This run uses the ASAP7 PDK with modified .lib files. The gates' delay, capacitance and power values were changed, so the results differ from those of the original ASAP7. The other PDK files (.lef, .gds, wire RC) are unchanged.

$ cat config.mk
export PLATFORM = asap7
export DESIGN_NAME = fc_requant_stage
export DESIGN_NICKNAME = d
export VERILOG_FILES = /design/src/rtl/fc_quant_pkg.sv /design/src/rtl/fc_requantizer.sv /design/src/rtl/fc_requant_stage.sv
export SDC_FILE = /design/constraint.sdc
export NUM_CORES = 2
export LEC_CHECK = 0
export ABC_CLOCK_PERIOD_IN_PS = 2400
export BUFFER_PORTS_ARGS = -buffer_cell BUFx2_ASAP7_75t_R
export CAP_MARGIN = 20
export CORE_MARGIN = 1
export CORE_UTILIZATION = 40
export CORNER = WC
export CTS_CLUSTER_DIAMETER = 40
export CTS_CLUSTER_SIZE = 30
export DETAILED_ROUTE_END_ITERATION = 7
export PLACE_DENSITY = 0.54
export SLEW_MARGIN = 10
export SYNTH_ARGS = -nofsm -noshare
export SYNTH_HDL_FRONTEND = slang
export SYNTH_SLANG_ARGS = --single-unit
export WC_NLDM_LIB_FILES = /design/modified/asap7sc7p5t_AO_RVT_SS_nldm_211120.lib /design/modified/asap7sc7p5t_INVBUF_RVT_SS_nldm_220122.lib /design/modified/asap7sc7p5t_OA_RVT_SS_nldm_211120.lib /design/modified/asap7sc7p5t_SIMPLE_RVT_SS_nldm_211120.lib /design/modified/asap7sc7p5t_SEQ_RVT_SS_nldm_220123.lib
$ cat constraint.sdc
# times in ps, capacitances in fF
create_clock -name i_clk -period 2400 [get_ports i_clk]
set_input_delay 240 -clock i_clk [delete_from_list [all_inputs] [get_ports i_clk]]
set_output_delay 240 -clock i_clk [all_outputs]
set_load 2 [all_outputs]
$ cat src/rtl/fc_quant_pkg.sv
// fc_quant_pkg
//   Shared widths and types for the FC accumulate/requantize datapath, plus
//   requant_ref(), a plain-arithmetic requantization reference used by the
//   scoreboard to score the hardware against the golden software flow.
package fc_quant_pkg;

    localparam int ACC_W  = 32;
    localparam int PROD_W = 32;
    localparam int MUL_W  = 64;
    localparam int DATA_W = 8;

    typedef logic signed [ACC_W-1:0]  acc_t;
    typedef logic signed [PROD_W-1:0] prod_t;
    typedef logic signed [MUL_W-1:0]  mul_t;
    typedef logic signed [DATA_W-1:0] q8_t;

    // dot: wrapped 32-bit dot product of the neuron. Returns the int8 output.
    function automatic q8_t requant_ref(input acc_t dot, input acc_t bias,
                                        input logic relu_en, input acc_t quant_mult,
                                        input acc_t quant_shift, input q8_t out_zp,
                                        input logic saturate);
        acc_t              sum;
        mul_t              prod;
        mul_t              scaled;
        int                total_shift;
        logic signed [15:0] o16;
        q8_t               res;
        sum = dot + bias;
        if (relu_en && sum < 0) sum = '0;
        prod        = mul_t'(sum) * mul_t'(quant_mult);
        total_shift = 31 - int'(quant_shift);
        scaled      = (prod + (mul_t'(1) <<< (total_shift - 1))) >>> total_shift;
        o16         = scaled[15:0] + 16'(out_zp);
        res         = q8_t'(o16[7:0]);
        if (saturate) begin
            if (o16 > 16'sd127)       res = 8'sh7f;
            else if (o16 < -16'sd128) res = -8'sd128;
        end
        return res;
    endfunction

endpackage

$ cat src/rtl/fc_requantizer.sv
// fc_requantizer
//   Three-stage requantization pipe behind the accumulator. Every register
//   advances only when i_en (the global advance) is high.
//     S1: sum = acc + bias, optional ReLU
//     S2: 64-bit product with quant_mult
//     S3: round, arithmetic shift, add zero-point, truncate or clamp to int8
// Ports
//   i_clk, i_rst          clock, synchronous active-high reset
//   i_en                  pipe advance
//   i_valid, i_acc, i_bias, i_relu_en, i_idx   finished neuron entering S1
//   i_quant_mult, i_quant_shift, i_out_zp      layer-static requant params
//   o_valid, o_data, o_idx                     output register
module fc_requantizer
    import fc_quant_pkg::*;
#(
    parameter int IDX_W    = 8,
    parameter bit SATURATE = 1'b0
) (
    input  logic             i_clk,
    input  logic             i_rst,
    input  logic             i_en,
    input  logic             i_valid,
    input  acc_t             i_acc,
    input  acc_t             i_bias,
    input  logic             i_relu_en,
    input  logic [IDX_W-1:0] i_idx,
    input  acc_t             i_quant_mult,
    input  acc_t             i_quant_shift,
    input  q8_t              i_out_zp,
    output logic             o_valid,
    output logic [7:0]       o_data,
    output logic [IDX_W-1:0] o_idx
);

    logic             s1_v, s2_v, s3_v;
    acc_t             s1_acc, s1_bias;
    logic             s1_relu;
    logic [IDX_W-1:0] s1_idx, s2_idx, s3_idx;
    acc_t             s2_r;
    mul_t             s3_p;

    acc_t               sum;
    acc_t               relu_sum;
    mul_t               product;
    acc_t               total_shift;
    logic [5:0]         shift_amt;
    mul_t               round_inc;
    mul_t               p_round;
    logic signed [15:0] o16;
    logic [7:0]         q_sat;
    logic [7:0]         q_out;

    assign sum      = s1_acc + s1_bias;
    assign relu_sum = (s1_relu && sum[31]) ? '0 : sum;
    assign product  = mul_t'(s2_r) * mul_t'(i_quant_mult);

    // Legal total shift is 1..62, so the low 6 bits carry the whole amount.
    assign total_shift = 32'sd31 - i_quant_shift;
    assign shift_amt   = total_shift[5:0];
    assign round_inc   = mul_t'(1) << (shift_amt - 6'd1);
    assign p_round     = s3_p + round_inc;
    assign o16         = 16'(p_round >>> shift_amt) + {{8{i_out_zp[7]}}, i_out_zp};

    always_comb begin
        q_sat = o16[7:0];
        if (o16 > 16'sd127)       q_sat = 8'h7f;
        else if (o16 < -16'sd128) q_sat = 8'h80;
    end

    assign q_out = SATURATE ? q_sat : o16[7:0];

    always_ff @(posedge i_clk) begin
        if (i_en) begin
            if (i_valid) begin
                s1_acc  <= i_acc;
                s1_bias <= i_bias;
                s1_relu <= i_relu_en;
                s1_idx  <= i_idx;
            end
            if (s1_v) begin
                s2_r   <= relu_sum;
                s2_idx <= s1_idx;
            end
            if (s2_v) begin
                s3_p   <= product;
                s3_idx <= s2_idx;
            end
        end
    end

    always_ff @(posedge i_clk) begin
        if (i_rst) begin
            s1_v    <= 1'b0;
            s2_v    <= 1'b0;
            s3_v    <= 1'b0;
            o_valid <= 1'b0;
            o_data  <= '0;
            o_idx   <= '0;
        end else if (i_en) begin
            s1_v    <= i_valid;
            s2_v    <= s1_v;
            s3_v    <= s2_v;
            o_valid <= s3_v;
            if (s3_v) begin
                o_data <= q_out;
                o_idx  <= s3_idx;
            end
        end
    end

    a_shift_legal : assert property (@(posedge i_clk) disable iff (i_rst)
        s3_v |-> (total_shift >= 32'sd1 && total_shift <= 32'sd62));

endmodule

$ cat src/rtl/fc_requant_stage.sv
// fc_requant_stage
//   Accumulates the signed product stream of one neuron, then hands the dot
//   product with its bias/ReLU setting to the requantizer pipe. One int8
//   result per neuron, tagged with its index within the layer.
// Ports
//   i_clk, i_rst                  clock, synchronous active-high reset
//   i_layer_start                 clear neuron index, restart accumulation
//   i_valid, o_ready, i_product, i_last, i_bias, i_relu_en   product beats
//   i_quant_mult, i_quant_shift, i_out_zp                    layer params
//   o_valid, i_ready, o_data, o_idx                          results
module fc_requant_stage
    import fc_quant_pkg::*;
#(
    parameter int IDX_W    = 8,
    parameter bit SATURATE = 1'b0
) (
    input  logic               i_clk,
    input  logic               i_rst,
    input  logic               i_layer_start,
    input  logic               i_valid,
    output logic               o_ready,
    input  logic signed [31:0] i_product,
    input  logic               i_last,
    input  logic signed [31:0] i_bias,
    input  logic               i_relu_en,
    input  logic signed [31:0] i_quant_mult,
    input  logic signed [31:0] i_quant_shift,
    input  logic signed [7:0]  i_out_zp,
    output logic               o_valid,
    input  logic               i_ready,
    output logic [7:0]         o_data,
    output logic [IDX_W-1:0]   o_idx
);

    logic             adv;
    logic             hs;
    logic             first_q;
    acc_t             acc_q;
    acc_t             acc_next;
    logic [IDX_W-1:0] idx_q;
    logic [IDX_W-1:0] idx_base;
    logic             done_valid;

    assign adv     = !o_valid || i_ready;
    assign o_ready = adv;
    assign hs      = i_valid && adv;

    // A layer start on the same cycle as a beat makes that beat the first term.
    assign acc_next   = (first_q || i_layer_start) ? i_product : acc_q + i_product;
    assign idx_base   = i_layer_start ? '0 : idx_q;
    assign done_valid = hs && i_last;

    always_ff @(posedge i_clk) begin
        if (i_rst) begin
            acc_q   <= '0;
            first_q <= 1'b1;
            idx_q   <= '0;
        end else begin
            if (hs) begin
                acc_q   <= acc_next;
                first_q <= i_last;
            end else if (i_layer_start) begin
                first_q <= 1'b1;
            end
            idx_q <= done_valid ? idx_base + IDX_W'(1) : idx_base;
        end
    end

    // The index travels with the neuron, so results already in the pipe keep
    // theirs across a layer start.
    fc_requantizer #(
        .IDX_W   (IDX_W),
        .SATURATE(SATURATE)
    ) u_requantizer (
        .i_clk        (i_clk),
        .i_rst        (i_rst),
        .i_en         (adv),
        .i_valid      (done_valid),
        .i_acc        (acc_next),
        .i_bias       (i_bias),
        .i_relu_en    (i_relu_en),
        .i_idx        (idx_base),
        .i_quant_mult (i_quant_mult),
        .i_quant_shift(i_quant_shift),
        .i_out_zp     (i_out_zp),
        .o_valid      (o_valid),
        .o_data       (o_data),
        .o_idx        (o_idx)
    );

endmodule

$ cat asap7_excerpts/config.mk
# From asap7/config.mk (excerpt)
# A value set with ?= is a default, which the design's own settings replace.
export DONT_USE_CELLS          = *x1p*_ASAP7* *xp*_ASAP7*
export DONT_USE_CELLS          += SDF* ICG*
export IO_PLACER_H             ?= M4
export IO_PLACER_V             ?= M5
export PLACE_DENSITY ?= 0.60
export MIN_ROUTING_LAYER       ?= M2
export MIN_CLK_ROUTING_LAYER   ?= M4
export MAX_ROUTING_LAYER       ?= M7
$ cat asap7_excerpts/tech.lef
# From asap7/lef/asap7_tech_1x_201209.lef (excerpt)
LAYER M1
  TYPE ROUTING ;
  DIRECTION VERTICAL ;
  PITCH 0.036 ;
  WIDTH 0.018 ;
END M1
LAYER M2
  TYPE ROUTING ;
  DIRECTION HORIZONTAL ;
  WIDTH 0.018 ;
  PITCH 0.045 0.036 ;
END M2
LAYER M3
  TYPE ROUTING ;
  DIRECTION VERTICAL ;
  PITCH 0.036 ;
  WIDTH 0.018 ;
END M3
LAYER M4
  TYPE ROUTING ;
  DIRECTION HORIZONTAL ;
  PITCH 0.048 ;
  WIDTH 0.024 ;
END M4
LAYER M5
  TYPE ROUTING ;
  DIRECTION VERTICAL ;
  PITCH 0.048 ;
  WIDTH 0.024 ;
END M5
LAYER M6
  TYPE ROUTING ;
  DIRECTION HORIZONTAL ;
  PITCH 0.064 ;
  WIDTH 0.032 ;
END M6
LAYER M7
  TYPE ROUTING ;
  DIRECTION VERTICAL ;
  PITCH 0.064 ;
  WIDTH 0.032 ;
  TYPE ROUTING ;
  DIRECTION VERTICAL ;
END M7
# From asap7/lef/asap7sc7p5t_28_R_1x_220121a.lef (excerpt)
SITE asap7sc7p5t
  CLASS CORE ;
  SIZE 0.054 BY 0.270 ;
END asap7sc7p5t
$ cat asap7_excerpts/setRC.tcl
# From asap7/setRC.tcl (excerpt)
# kohm/um and fF/um, for estimates until the routed wires are extracted.
set_layer_rc -layer M2 -resistance 4.62311E-02 -capacitance 1.84542E-01
set_layer_rc -layer M3 -resistance 3.63251E-02 -capacitance 1.53955E-01
set_layer_rc -layer M4 -resistance 2.03083E-02 -capacitance 1.89434E-01
set_layer_rc -layer M5 -resistance 1.93005E-02 -capacitance 1.71593E-01
set_layer_rc -layer M6 -resistance 1.18619E-02 -capacitance 1.76146E-01
set_layer_rc -layer M7 -resistance 1.25311E-02 -capacitance 1.47030E-01
set_wire_rc -signal -resistance 3.23151E-02 -capacitance 1.73323E-01
set_wire_rc -clock -resistance 5.13971E-02 -capacitance 1.44549E-01
$ cat asap7_excerpts/modified/cells.lib
/* modified .lib: these are not the original PDK's values */
/* An excerpt, not the whole library; the values are the modified ones that the flow read. It holds,
   for a selection of cell families, the type with the most total area after synthesis. It also
   covers part of the worst setup path after layout. Delay tables are given for some arcs of that
   path, cut to the rows and columns near its slews and loads. Where several tables fit an arc's
   edges, the slowest sets its delay; tables that set no delay on this path are left out. The other
   tables are samples, cut to their first index points. All files have the units and conditions of
   the first. Everything else is left out. */
/* /design/modified/asap7sc7p5t_AO_RVT_SS_nldm_211120.lib (modified) */
library (asap7sc7p5t_AO_RVT_SS_nldm_211120) {
  delay_model : table_lookup;
  capacitive_load_unit (1,ff);
  leakage_power_unit : "1pW";
  time_unit : "1ps";
  voltage_unit : "1V";
  nom_voltage : 0.63;
  lu_table_template (delay_template_7x7_x1) {
    variable_1 : input_net_transition;
    variable_2 : total_output_net_capacitance;
  }
  cell (AO21x1_ASAP7_75t_R) {
    area : 0.08748;
    leakage_power () {
      value : 1563.66;
    }
    pin (Y) {
      direction : output;
      function : "(A1 * A2) + (B)";
      timing () {
        related_pin : "A2";
        timing_sense : positive_unate;
        timing_type : combinational;
        cell_rise (delay_template_7x7_x1) {
          index_1 ("10, 20");
          index_2 ("0.72, 1.44");
          values ( \
            "22.8347, 27.4271", \
            "25.7176, 30.3003" \
          );
        }
      }
    }
    pin (A1) {
      direction : input;
      capacitance : 0.607117;
    }
    pin (A2) {
      direction : input;
      capacitance : 0.623337;
    }
    pin (B) {
      direction : input;
      capacitance : 0.624386;
    }
  }
}
/* /design/modified/asap7sc7p5t_INVBUF_RVT_SS_nldm_220122.lib (modified) */
library (asap7sc7p5t_INVBUF_RVT_SS_nldm_211120) {
  lu_table_template (delay_template_7x7_x1) {
    variable_1 : input_net_transition;
    variable_2 : total_output_net_capacitance;
  }
  power_lut_template (power_template_7x7_x1) {
    variable_1 : input_transition_time;
    variable_2 : total_output_net_capacitance;
  }
  cell (BUFx2_ASAP7_75t_R) {
    area : 0.0729;
    leakage_power () {
      value : 2602.54;
    }
    pin (Y) {
      direction : output;
      function : "A";
      timing () {
        related_pin : "A";
        timing_sense : positive_unate;
        timing_type : combinational;
        cell_rise (delay_template_7x7_x1) {
          index_1 ("80, 160");
          index_2 ("11.52, 23.04");
          values ( \
            "60.6594, 88.326", \
            "71.5777, 99.2385" \
          );
        }
      }
    }
    pin (A) {
      direction : input;
      capacitance : 0.57741;
    }
  }
  cell (INVx1_ASAP7_75t_R) {
    area : 0.04374;
    leakage_power () {
      value : 1386.03;
    }
    pin (Y) {
      direction : output;
      function : "!A";
      timing () {
        related_pin : "A";
        timing_sense : negative_unate;
        timing_type : combinational;
        cell_rise (delay_template_7x7_x1) {
          index_1 ("20, 40, 80, 160, 320");
          index_2 ("1.44, 2.88, 5.76, 11.52");
          values ( \
            "16.8242, 24.6251, 40.0709, 70.968", \
            "22.534, 31.0009, 46.4913, 77.2945", \
            "30.2413, 41.9362, 59.2523, 90.1513", \
            "40.2032, 56.5443, 80.8255, 115.79", \
            "53.0909, 75.2697, 109.469, 158.238" \
          );
        }
      }
      internal_power () {
        related_pin : "A";
        rise_power (power_template_7x7_x1) {
          index_1 ("5, 10, 20");
          index_2 ("0.72, 1.44, 2.88");
          values ( \
            "0.104507, 0.106121, 0.107268", \
            "0.10152, 0.10382, 0.105171", \
            "0.0980968, 0.0996867, 0.101381" \
          );
        }
      }
    }
    pin (A) {
      direction : input;
      capacitance : 0.486163;
    }
  }
}
/* /design/modified/asap7sc7p5t_OA_RVT_SS_nldm_211120.lib (modified) */
library (asap7sc7p5t_OA_RVT_SS_nldm_211120) {
  lu_table_template (delay_template_7x7_x1) {
    variable_1 : input_net_transition;
    variable_2 : total_output_net_capacitance;
  }
  cell (OA211x2_ASAP7_75t_R) {
    area : 0.11664;
    pin (Y) {
      direction : output;
      function : "(A1 * B * C) + (A2 * B * C)";
      timing () {
        related_pin : "B";
        timing_sense : positive_unate;
        timing_type : combinational;
        when : "(A1 * A2 * C)";
        cell_fall (delay_template_7x7_x1) {
          index_1 ("10, 20, 40");
          index_2 ("1.44, 2.88");
          values ( \
            "55.4563, 61.8061", \
            "58.7229, 65.0701", \
            "65.8878, 72.2307" \
          );
        }
      }
    }
    pin (A1) {
      direction : input;
      capacitance : 0.362014;
    }
    pin (A2) {
      direction : input;
      capacitance : 0.385122;
    }
    pin (B) {
      direction : input;
      capacitance : 0.291954;
    }
    pin (C) {
      direction : input;
      capacitance : 0.300125;
    }
  }
  cell (OA21x2_ASAP7_75t_R) {
    area : 0.10206;
    leakage_power () {
      value : 3044.73;
    }
    pin (Y) {
      direction : output;
      function : "(A1 * B) + (A2 * B)";
    }
    pin (A1) {
      direction : input;
      capacitance : 0.410404;
    }
    pin (A2) {
      direction : input;
      capacitance : 0.434339;
    }
    pin (B) {
      direction : input;
      capacitance : 0.425286;
    }
  }
}
/* /design/modified/asap7sc7p5t_SIMPLE_RVT_SS_nldm_211120.lib (modified) */
library (asap7sc7p5t_SIMPLE_RVT_SS_nldm_211120) {
  lu_table_template (delay_template_7x7_x1) {
    variable_1 : input_net_transition;
    variable_2 : total_output_net_capacitance;
  }
  power_lut_template (power_template_7x7_x1) {
    variable_1 : input_transition_time;
    variable_2 : total_output_net_capacitance;
  }
  cell (AND2x2_ASAP7_75t_R) {
    area : 0.08748;
    leakage_power () {
      value : 4720.18;
    }
    pin (Y) {
      direction : output;
      function : "(A * B)";
      timing () {
        related_pin : "A";
        timing_sense : positive_unate;
        timing_type : combinational;
        cell_rise (delay_template_7x7_x1) {
          index_1 ("80, 160, 320");
          index_2 ("1.44, 2.88");
          values ( \
            "37.6139, 42.5216", \
            "46.581, 51.7129", \
            "58.4448, 64.0501" \
          );
        }
      }
      internal_power () {
        related_pin : "B";
        rise_power (power_template_7x7_x1) {
          index_1 ("5, 10");
          index_2 ("1.44, 2.88");
          values ( \
            "0.138848, 0.144898", \
            "0.13715, 0.142799" \
          );
        }
      }
    }
    pin (A) {
      direction : input;
      capacitance : 0.554895;
    }
    pin (B) {
      direction : input;
      capacitance : 0.608081;
    }
  }
  cell (FAx1_ASAP7_75t_R) {
    area : 0.20412;
    leakage_power () {
      value : 3822.51;
    }
    pin (CON) {
      direction : output;
      function : "(!A * !B) + (!A * !CI) + (!B * !CI)";
      internal_power () {
        related_pin : "CI";
        when : "(!A * B)";
        rise_power (power_template_7x7_x1) {
          index_1 ("5, 10");
          index_2 ("0.72, 1.44");
          values ( \
            "0.188636, 0.189307", \
            "0.187486, 0.188646" \
          );
        }
      }
    }
    pin (SN) {
      direction : output;
      function : "(A * B * !CI) + (A * !B * CI) + (!A * B * CI) + (!A * !B * !CI)";
      timing () {
        related_pin : "B";
        timing_sense : non_unate;
        timing_type : combinational;
        cell_fall (delay_template_7x7_x1) {
          index_1 ("40, 80, 160");
          index_2 ("0.72, 1.44, 2.88");
          values ( \
            "76.6381, 102.277, 152.91", \
            "90.4409, 116.624, 166.55", \
            "110.877, 141.062, 194.849" \
          );
        }
      }
    }
    pin (A) {
      direction : input;
      capacitance : 1.69823;
    }
    pin (B) {
      direction : input;
      capacitance : 1.85817;
    }
    pin (CI) {
      direction : input;
      capacitance : 1.41006;
    }
  }
  cell (NAND2x1_ASAP7_75t_R) {
    area : 0.08748;
    leakage_power () {
      value : 1784.83;
    }
    pin (Y) {
      direction : output;
      function : "(!A) + (!B)";
      timing () {
        related_pin : "A";
        timing_sense : negative_unate;
        timing_type : combinational;
        cell_rise (delay_template_7x7_x1) {
          index_1 ("5, 10, 20");
          index_2 ("0.72, 1.44");
          values ( \
            "15.7, 20.6783", \
            "17.4246, 22.4456", \
            "21.1351, 26.1256" \
          );
        }
      }
    }
    pin (A) {
      direction : input;
      capacitance : 0.924899;
    }
    pin (B) {
      direction : input;
      capacitance : 0.924444;
    }
  }
  cell (NOR2x1_ASAP7_75t_R) {
    area : 0.08748;
    leakage_power () {
      value : 2705.06;
    }
    pin (Y) {
      direction : output;
      function : "(!A * !B)";
      timing () {
        related_pin : "A";
        timing_sense : negative_unate;
        timing_type : combinational;
        cell_rise (delay_template_7x7_x1) {
          index_1 ("40, 80");
          index_2 ("0.72, 1.44, 2.88, 5.76");
          values ( \
            "25.4171, 31.8157, 42.9457, 63.9164", \
            "30.6161, 38.7353, 52.0525, 75.2626" \
          );
        }
      }
    }
    pin (A) {
      direction : input;
      capacitance : 1.13765;
    }
    pin (B) {
      direction : input;
      capacitance : 1.15634;
    }
  }
  cell (OR3x1_ASAP7_75t_R) {
    area : 0.08748;
    leakage_power () {
      value : 2079.01;
    }
    pin (Y) {
      direction : output;
      function : "(A) + (B) + (C)";
    }
    pin (A) {
      direction : input;
      capacitance : 0.648031;
    }
    pin (B) {
      direction : input;
      capacitance : 0.602866;
    }
    pin (C) {
      direction : input;
      capacitance : 0.60348;
    }
  }
  cell (OR4x1_ASAP7_75t_R) {
    area : 0.10206;
    pin (Y) {
      direction : output;
      function : "(A) + (B) + (C) + (D)";
      timing () {
        related_pin : "A";
        timing_sense : positive_unate;
        timing_type : combinational;
        cell_fall (delay_template_7x7_x1) {
          index_1 ("20, 40");
          index_2 ("0.72, 1.44");
          values ( \
            "65.462, 73.3421", \
            "71.5486, 79.4161" \
          );
        }
      }
    }
    pin (A) {
      direction : input;
      capacitance : 0.653706;
    }
    pin (B) {
      direction : input;
      capacitance : 0.601658;
    }
    pin (C) {
      direction : input;
      capacitance : 0.596907;
    }
    pin (D) {
      direction : input;
      capacitance : 0.619436;
    }
  }
  cell (XNOR2x2_ASAP7_75t_R) {
    area : 0.16038;
    leakage_power () {
      value : 5510.33;
    }
    pin (Y) {
      direction : output;
      function : "(A * B) + (!A * !B)";
    }
    pin (A) {
      direction : input;
      capacitance : 0.947301;
    }
    pin (B) {
      direction : input;
      capacitance : 0.901731;
    }
  }
  cell (XOR2x2_ASAP7_75t_R) {
    area : 0.16038;
    pin (Y) {
      direction : output;
      function : "(A * !B) + (!A * B)";
      timing () {
        related_pin : "A";
        timing_sense : negative_unate;
        timing_type : combinational;
        when : "B";
        cell_rise (delay_template_7x7_x1) {
          index_1 ("80, 160");
          index_2 ("1.44, 2.88");
          values ( \
            "68.9428, 75.0448", \
            "81.6663, 87.7767" \
          );
        }
      }
    }
    pin (A) {
      direction : input;
      capacitance : 0.889618;
    }
    pin (B) {
      direction : input;
      capacitance : 0.946214;
    }
  }
}
/* /design/modified/asap7sc7p5t_SEQ_RVT_SS_nldm_220123.lib (modified) */
library (asap7sc7p5t_SEQ_RVT_SS_nldm_220123) {
  lu_table_template (delay_template_7x7) {
    variable_1 : input_net_transition;
    variable_2 : total_output_net_capacitance;
  }
  cell (DFFHQNx1_ASAP7_75t_R) {
    area : 0.2916;
    leakage_power () {
      value : 2990.83;
    }
    pin (QN) {
      direction : output;
      function : "IQN";
      timing () {
        related_pin : "CLK";
        timing_sense : non_unate;
        timing_type : rising_edge;
        cell_fall (delay_template_7x7) {
          index_1 ("10, 20, 40");
          index_2 ("5.76, 11.52");
          values ( \
            "85.6209, 109.64", \
            "88.406, 112.383", \
            "93.6682, 117.688" \
          );
        }
      }
    }
    pin (CLK) {
      direction : input;
      capacitance : 0.379642;
    }
    pin (D) {
      direction : input;
      capacitance : 0.446017;
    }
    ff (IQN,IQNN) {
      clocked_on : "CLK";
      next_state : "!D";
    }
  }
}
(results with the modified .lib)
Word level (Yosys, flattened, before mapping)
Index checks and enable logic that the tools add are counted.
{"block": "classes", "add_sub_neg": 7, "mul": 1, "shifts": 2, "muxes": 5, "reduce_logical": 11}
{"op": "$add 32x32->32", "n": 2}
{"op": "$add 64x64->64", "n": 1}
{"op": "$mul 32x32->64", "n": 1}
{"op": "$shl 1x6->64 const A", "n": 1}
{"op": "$sshr 64x6->8", "n": 1}
{"op": "$mux 32", "n": 1}
{"op": "$mux 8", "n": 2}
{"op": "$add 8x1->8 const B", "n": 1}
{"op": "$add 8x8->8", "n": 1}
{"op": "$reduce_and 2->1", "n": 4}
{"op": "$sub 6x1->6 const B", "n": 1}
{"op": "$sub 6x6->6 const A", "n": 1}
{"op": "$logic_and 1x1->1", "n": 3}
{"op": "$logic_or 1x1->1", "n": 2}
{"op": "$mux 1", "n": 2}
{"op": "$reduce_bool 2->1", "n": 1}
{"op": "$logic_not 1->1", "n": 1}
{"block": "word_totals", "reg_bits": 246, "inputBits": 143, "output_inout_bits": 18, "wordCells": 43}

Longest topological paths before layout
{"block": "depth", "ltp_word": 6, "depth_mapped": 41, "depth_no_buf": 37}

By module
Synthesis repeated with hierarchy kept, for this count alone.
{"block": "hier_totals", "hier_cells": 8777, "area_unflattened_um2": 936.021}
{"mod": "fc_requantizer", "n_inst": 1, "cells_each": 8014, "area_per_inst_um2": 851.836, "seq_area_each_um2": 59.778}
{"mod": "fc_requant_stage", "n_inst": 1, "cells_each": 763, "area_per_inst_um2": 84.185, "seq_area_each_um2": 11.956}

Worst setup path after synthesis
OpenSTA, ideal clock, no wires.
{"block": "synth_timing", "path_type": "input -> register", "startpoint": "input port i_quant_mult[5]", "endpoint": "register u_requantizer.s3_p[62]", "setup_ps": 21.6, "arrival_ps": 2089.5, "required_ps": 2378.4, "setup_slack_ps": 288.8, "path_stages": 32, "n_path_buf": 3, "cell_sequence": "BUFx2 > BUFx2 > BUFx2 > AND2x2 > FAx1 > INVx1 > FAx1 > NOR3x1 > FAx1 > XOR2x2 > XOR2x2 > FAx1 > INVx1 > FAx1 > OA22x2 > OA211x2 > OR4x1 > AND3x1 > OA31x2 > OA211x2 > OA211x2 > OR4x1 > AND5x1 > OA31x2 > OA31x2 > OA21x2 > OA21x2 > OR3x1 > OR4x1 > OA211x2 > XNOR2x2 > AO21x1"}
{"block": "synth_between", "elab_chain_cells": 1}
{"element": "start, declared", "line": "fc_requant_stage.sv:26", "text": "input logic signed [31:0] i_quant_mult,"}
{"element": "$mul 32x32->64", "line": "fc_requantizer.sv:55", "text": "assign product = mul_t'(s2_r) * mul_t'(i_quant_mult);"}
{"element": "end signal, assigned", "line": "fc_requantizer.sv:85", "text": "s3_p <= product;"}
{"element": "end, declared", "line": "fc_requantizer.sv:40", "text": "mul_t s3_p;"}
Every way passes these cells.
A chain may end at the register's enable or synchronous reset.

Worst setup path after layout
{"block": "layout_timing", "startpoint": "register u_requantizer.s2_r[5]", "endpoint": "register u_requantizer.s3_p[62]"}
{"block": "layout_between", "elab_chain_cells": 1}
{"element": "start, declared", "line": "fc_requantizer.sv:39", "text": "acc_t s2_r;"}
{"element": "start signal, assigned", "line": "fc_requantizer.sv:81", "text": "s2_r <= relu_sum;"}
{"element": "$mul 32x32->64", "line": "fc_requantizer.sv:55"}
Every way passes these cells.

The excerpt's cells in the synthesized netlist
{"lib_cell": "FAx1", "n": 1039, "area_um2": 212.081}
{"lib_cell": "AND2x2", "n": 1157, "area_um2": 101.214}
{"lib_cell": "INVx1", "n": 2111, "area_um2": 92.335}
{"lib_cell": "DFFHQNx1", "n": 246, "area_um2": 71.734}
{"lib_cell": "XNOR2x2", "n": 379, "area_um2": 60.784}
{"lib_cell": "BUFx2", "n": 593, "area_um2": 43.230}
{"lib_cell": "OA21x2", "n": 289, "area_um2": 29.495}
{"lib_cell": "NAND2x1", "n": 334, "area_um2": 29.218}
{"lib_cell": "AO21x1", "n": 324, "area_um2": 28.344}
{"lib_cell": "OA211x2", "n": 210, "area_um2": 24.494}
{"lib_cell": "XOR2x2", "n": 138, "area_um2": 22.132}
{"lib_cell": "OR3x1", "n": 252, "area_um2": 22.045}
{"lib_cell": "NOR2x1", "n": 169, "area_um2": 14.784}
{"lib_cell": "OR4x1", "n": 115, "area_um2": 11.737}
{"lib_cell": "other types (32)", "n": 1178, "area_um2": 146.908}
{"lib_cell": "all cells", "n": 8534, "area_um2": 910.536}

Cell delays on the worst setup path of the routed design
Extracted parasitics: loads include the wires, and delays are computed at the effective capacitance, not at the whole load.
{"block": "layout_launch", "path_type": "register -> register", "launch_clk_at_ps": 74.2}
{"lib_cell": "DFFHQNx1", "arc": "CLK to QN", "edges": "rise to fall", "input_wire_delay_ps": 0.0, "input_transition_ps": 15.5, "load_cap_fF": 9.37, "arc_delay_ps": 100.8, "t_out_ps": 175.0}
{"lib_cell": "INVx1", "arc": "A to Y", "edges": "fall to rise", "input_wire_delay_ps": 3.6, "input_transition_ps": 95.4, "load_cap_fF": 10.03, "arc_delay_ps": 85.6, "t_out_ps": 264.2}
{"lib_cell": "BUFx2", "arc": "A to Y", "edges": "rise to rise", "input_wire_delay_ps": 1.0, "input_transition_ps": 137.2, "load_cap_fF": 22.20, "arc_delay_ps": 89.0, "t_out_ps": 354.3}
{"lib_cell": "AND2x2", "arc": "A to Y", "edges": "rise to rise", "input_wire_delay_ps": 5.2, "input_transition_ps": 134.2, "load_cap_fF": 1.48, "arc_delay_ps": 43.8, "t_out_ps": 403.3}
{"lib_cell": "FAx1", "arc": "CI to SN", "edges": "rise to fall", "input_wire_delay_ps": 0.1, "input_transition_ps": 18.4, "load_cap_fF": 0.65, "arc_delay_ps": 66.4, "t_out_ps": 469.8}
{"lib_cell": "INVx1", "arc": "A to Y", "edges": "fall to rise", "input_wire_delay_ps": 0.1, "input_transition_ps": 44.3, "load_cap_fF": 1.84, "arc_delay_ps": 25.8, "t_out_ps": 495.6}
{"lib_cell": "FAx1", "arc": "A to SN", "edges": "rise to fall", "input_wire_delay_ps": 0.1, "input_transition_ps": 31.8, "load_cap_fF": 2.95, "arc_delay_ps": 152.4, "t_out_ps": 648.1}
{"lib_cell": "OR3x1", "arc": "C to Y", "edges": "fall to fall", "input_wire_delay_ps": 0.3, "input_transition_ps": 164.6, "load_cap_fF": 3.55, "arc_delay_ps": 104.7, "t_out_ps": 753.1}
{"lib_cell": "NOR2x1", "arc": "A to Y", "edges": "fall to rise", "input_wire_delay_ps": 0.5, "input_transition_ps": 63.7, "load_cap_fF": 1.94, "arc_delay_ps": 40.1, "t_out_ps": 793.7}
{"lib_cell": "FAx1", "arc": "B to SN", "edges": "rise to fall", "input_wire_delay_ps": 0.1, "input_transition_ps": 47.9, "load_cap_fF": 2.28, "arc_delay_ps": 134.0, "t_out_ps": 927.8}
{"lib_cell": "XOR2x2", "arc": "A to Y", "edges": "fall to rise", "input_wire_delay_ps": 0.3, "input_transition_ps": 129.5, "load_cap_fF": 1.80, "arc_delay_ps": 78.3, "t_out_ps": 1006.4}
{"lib_cell": "FAx1", "arc": "A to SN", "edges": "rise to fall", "input_wire_delay_ps": 0.1, "input_transition_ps": 25.4, "load_cap_fF": 0.55, "arc_delay_ps": 66.9, "t_out_ps": 1073.4}
{"lib_cell": "[... 8 more ...]"}
{"lib_cell": "OA211x2", "arc": "A1 to Y", "edges": "fall to fall", "input_wire_delay_ps": 0.4, "input_transition_ps": 33.1, "load_cap_fF": 1.14, "arc_delay_ps": 55.0, "t_out_ps": 1688.3}
{"lib_cell": "OR4x1", "arc": "B to Y", "edges": "fall to fall", "input_wire_delay_ps": 0.2, "input_transition_ps": 22.9, "load_cap_fF": 0.66, "arc_delay_ps": 70.3, "t_out_ps": 1758.8}
{"lib_cell": "AND5x1", "arc": "E to Y", "edges": "fall to fall", "input_wire_delay_ps": 0.1, "input_transition_ps": 31.0, "load_cap_fF": 2.45, "arc_delay_ps": 43.6, "t_out_ps": 1802.5}
{"lib_cell": "OA31x2", "arc": "A2 to Y", "edges": "fall to fall", "input_wire_delay_ps": 0.4, "input_transition_ps": 26.8, "load_cap_fF": 2.99, "arc_delay_ps": 47.8, "t_out_ps": 1850.6}
{"lib_cell": "OA31x2", "arc": "A2 to Y", "edges": "fall to fall", "input_wire_delay_ps": 0.8, "input_transition_ps": 29.4, "load_cap_fF": 3.42, "arc_delay_ps": 49.6, "t_out_ps": 1901.0}
{"lib_cell": "OA21x2", "arc": "A1 to Y", "edges": "fall to fall", "input_wire_delay_ps": 1.0, "input_transition_ps": 32.2, "load_cap_fF": 1.42, "arc_delay_ps": 43.5, "t_out_ps": 1945.5}
{"lib_cell": "OA21x2", "arc": "A2 to Y", "edges": "fall to fall", "input_wire_delay_ps": 0.1, "input_transition_ps": 18.0, "load_cap_fF": 2.39, "arc_delay_ps": 43.9, "t_out_ps": 1989.5}
{"lib_cell": "OR3x1", "arc": "A to Y", "edges": "fall to fall", "input_wire_delay_ps": 0.3, "input_transition_ps": 23.3, "load_cap_fF": 1.61, "arc_delay_ps": 63.3, "t_out_ps": 2053.1}
{"lib_cell": "OR4x1", "arc": "A to Y", "edges": "fall to fall", "input_wire_delay_ps": 0.2, "input_transition_ps": 35.0, "load_cap_fF": 0.50, "arc_delay_ps": 67.6, "t_out_ps": 2120.9}
{"lib_cell": "OA211x2", "arc": "B to Y", "edges": "fall to fall", "input_wire_delay_ps": 0.1, "input_transition_ps": 24.5, "load_cap_fF": 0.90, "arc_delay_ps": 57.9, "t_out_ps": 2178.9}
{"lib_cell": "XNOR2x2", "arc": "B to Y", "edges": "fall to rise", "input_wire_delay_ps": 0.1, "input_transition_ps": 23.8, "load_cap_fF": 0.70, "arc_delay_ps": 46.0, "t_out_ps": 2225.0}
{"lib_cell": "AO21x1", "arc": "A2 to Y", "edges": "rise to rise", "input_wire_delay_ps": 0.1, "input_transition_ps": 14.7, "load_cap_fF": 0.49, "arc_delay_ps": 22.8, "t_out_ps": 2247.8}
{"block": "layout_capture", "arrival_ps": 2247.8, "required_ps": 2461.1, "setup_slack_ps": 213.3}

(results with the modified .lib)
==> impl_metrics.yaml <==
clock_tree:
  htreeDepth: 1
  cts_setup_buffers: 0
  root_buffer: "BUFx16f"
  clock_path_buffers: 3
  hold_buffers: 0
  cts_tree: "built"
  cts.sinks: 246
  clkSlewWorstSetupHoldPaths_ps: 18
  ctsResizeCount: 0
  numCtsBuffers: 12
  clk_latency_ps: 82
synthesis:
  ys_seq_area_share_pct: 7.88
  synth_ff_type: "DFFHQNx1"
  synth_top_cell_by_area: "FAx1"
  synth.area.top_cells: "FAx1 23%, AND2x2 11%, INVx1 10%"
  synth.most_common_cell: "INVx1"
  syn_nets: 9716
  syn_area_per_cell_um2: 0.107
  yosysTopAreaCellShare_pct: 23.3
  synth_cell_type_count: 46
  syn_inst: 8534
  synthTopCellsByCount: "2111 x INVx1, 1157 x AND2x2, 1039 x FAx1, 593 x BUFx2, 379 x XNOR2x2"
  yosysWarnings: 1
  ys_ff_latch: 246
  async_flop_share_pct: 0
  syn_area_um2: 911
placed_design:
  place.gp.congestion: 0.621
  dp_hpwl_mm: 19.7
  portBuffers: 134
timing:
  hold_viol: 0
  worst_slew_margin_rel_pct: 11.5
  period_minus_slack_ps: 2187
  tightest_slew_ps: 283
  whs_ps: 59.9
  finClkSkew_ps: 9.93
  tns_ps: 0
  finalCritPeriodShare_pct: 91.1
  fmax_mhz: 457
  rsz0062_at_grt: "no"
  finalSetupViolCount: 0
  drv_slew: 0
grt:
  grt_overflow: 0
  grt_pass1_wl_mm: 36.6
  grt_pass1_vias: 62125
  grt_max_degree: 70
  grt_usage_pct: 11.7
floorplan:
  dieArea_um2: 2470
  ios: 161
  core.rowCount: 176
  core_um2: 2270
  start_util_pct: 40.2
  die_h_um: 49.7
  die_w_um: 49.7
drt:
  post-route-drc-count: 0
  drt_first_pass_iters: 6
  dr.first_iter.drc_count: 1615
  vias: 67245
  via_per_inst: 7.77
  ant_nets: 0
  routedWlPerCell_um: 2.80
  routed_wl_mm: 24.2
critical_path:
  worstPathRequired_ps: 2461
  crit_type: "register to register"
  critical_path.max_stage_delay_ps: 157
  cp-end-kind: "register"
  cp_common_cell: "FAx1"
  cp_max_fo: 22
  cp.arrival_ps: 2248
  cp_slowest_cell: "FAx1"
  start_kind: "register"
status:
  status: "finished, final reports clean"
cells_and_area:
  drive_gt1_share_pct: 36.3
  nets: 9397
  diodes: 0
  fillers: 11928
  area_delta_synth_final_pct: -0.525
flow_run:
  drv_cap: 0
hold_path:
  hp-class: "register to register"
## flip-flops by register name (all words and copies together) (netlist names)
signal	flops
u_requantizer.o_idx	8
u_requantizer.s1_v	1
u_requantizer.o_data	8
u_requantizer.s3_idx	8
u_requantizer.s1_bias	32
u_requantizer.s2_r	32
u_requantizer.s3_v	1
u_requantizer.s3_p	64
first_q	1
u_requantizer.s1_idx	8
acc_q	32
idx_q	8
u_requantizer.s2_idx	8
u_requantizer.s1_acc	32
u_requantizer.s2_v	1
u_requantizer.s1_relu	1
u_requantizer.o_valid	1
## kinds of logic after synthesis
| group | count (synthesis) | share of synthesized area [%] |
|---|---|---|
| AO/OA/AOI/OAI | 1282 | 16.8 |
| XOR/XNOR | 518 | 9.13 |
| adder cells (fa/ha/maj) | 1215 | 25.8 |
| buffers and inverters | 2708 | 14.9 |
| flip-flops | 246 | 7.88 |
| AND/OR/NAND/NOR | 2565 | 25.5 |
## area by class of cell
type / instances / area, um^2 / share of cell area (%)
clock buffer: 13 / 5.34 / 0.589
clock inverter: 1 / 0.554 / 0.0612
inverter: 2112 / 92.6 / 10.2
multi-input combinational: 5580 / 703 / 77.6
sequential: 246 / 71.7 / 7.92
tap: 441 / 12.9 / 1.42
timing repair buffer: 263 / 19.8 / 2.19
## worst paths after layout
kind | from | endpoint | slack [ps] | cells past startpoint
max | u_requantizer.s2_r[5] | u_requantizer.s3_p[62] | 213 | 31
min | u_requantizer.s1_idx[1] | u_requantizer.s1_idx[1] | 60 | 1
max reg2reg | u_requantizer.s2_r[5] | u_requantizer.s3_p[62] | 213 | 31
min reg2reg | u_requantizer.s1_idx[1] | u_requantizer.s1_idx[1] | 60 | 1
## metrics by stage
stage	util, %	instance area [um^2]	setup WS [ps]	cells
after CTS	40.0	906	233	8654
final	40.0	906	213	8656
after detailed placement	39.7	900	167	8640
after floorplan	-	911	289	8534
after global routing	40.0	906	155	8656
after global placement	39.7	900	176	8638
## critical path: cells and delay by family (launching register included)
| family | cells | cell delay [ps] |
|---|---|---|
| AOI/OAI and AO/OA | 9 | 429 |
| xor gates and xnor gates | 3 | 216 |
| adders and majority gates | 5 | 576 |
| buffers and inverters | 4 | 227 |
| DFF | 1 | 101 |
| and+or+nand+nor | 10 | 608 |
## per-layer routing
| metal | part of all wire (%) | vias up | wire length, um | global-route usage [%] |
|---|---|---|---|---|
| M1 | - | 23248 | - | - |
| M4 | 11 | 285 | 2600 | 2.70 |
| M7 | 0.012 | - | 3 | 0 |
| M2 | 38 | 39412 | 9160 | 28.6 |
| M3 | 50 | 4276 | 12100 | 24.2 |
| M5 | 1.6 | 16 | 398 | 1.10 |
| M6 | 0.029 | 8 | 7 | 0 |
## cell usage in the layout, fill, tap and decap left out, types with 24 or more instances in the layout
cell type / instances
INVx1: 2103
AND2x2: 1157
FAx1: 1039
XNOR2x2: 379
NAND2x1: 334
AO21x1: 324
OA21x2: 289
OR3x1: 252
DFFHQNx1: 246
BUFx2: 238
OR2x2: 215
OA211x2: 210
MAJx2: 176
NOR2x1: 169
AND3x1: 156
XOR2x2: 138
OR4x1: 115
OAI21x1: 80
AOI21x1: 70
AND4x1: 67
OAI22x1: 47
AO221x1: 39
OA31x2: 37
AO22x1: 27
NOR3x1: 26
OR5x1: 26
AOI211x1: 26
AND5x1: 25
AO32x1: 24
AO211x2: 24
Power is left out: the tool's default activity adds up to more than one toggle a clock period on the data nets, which glitch-free logic cannot reach.
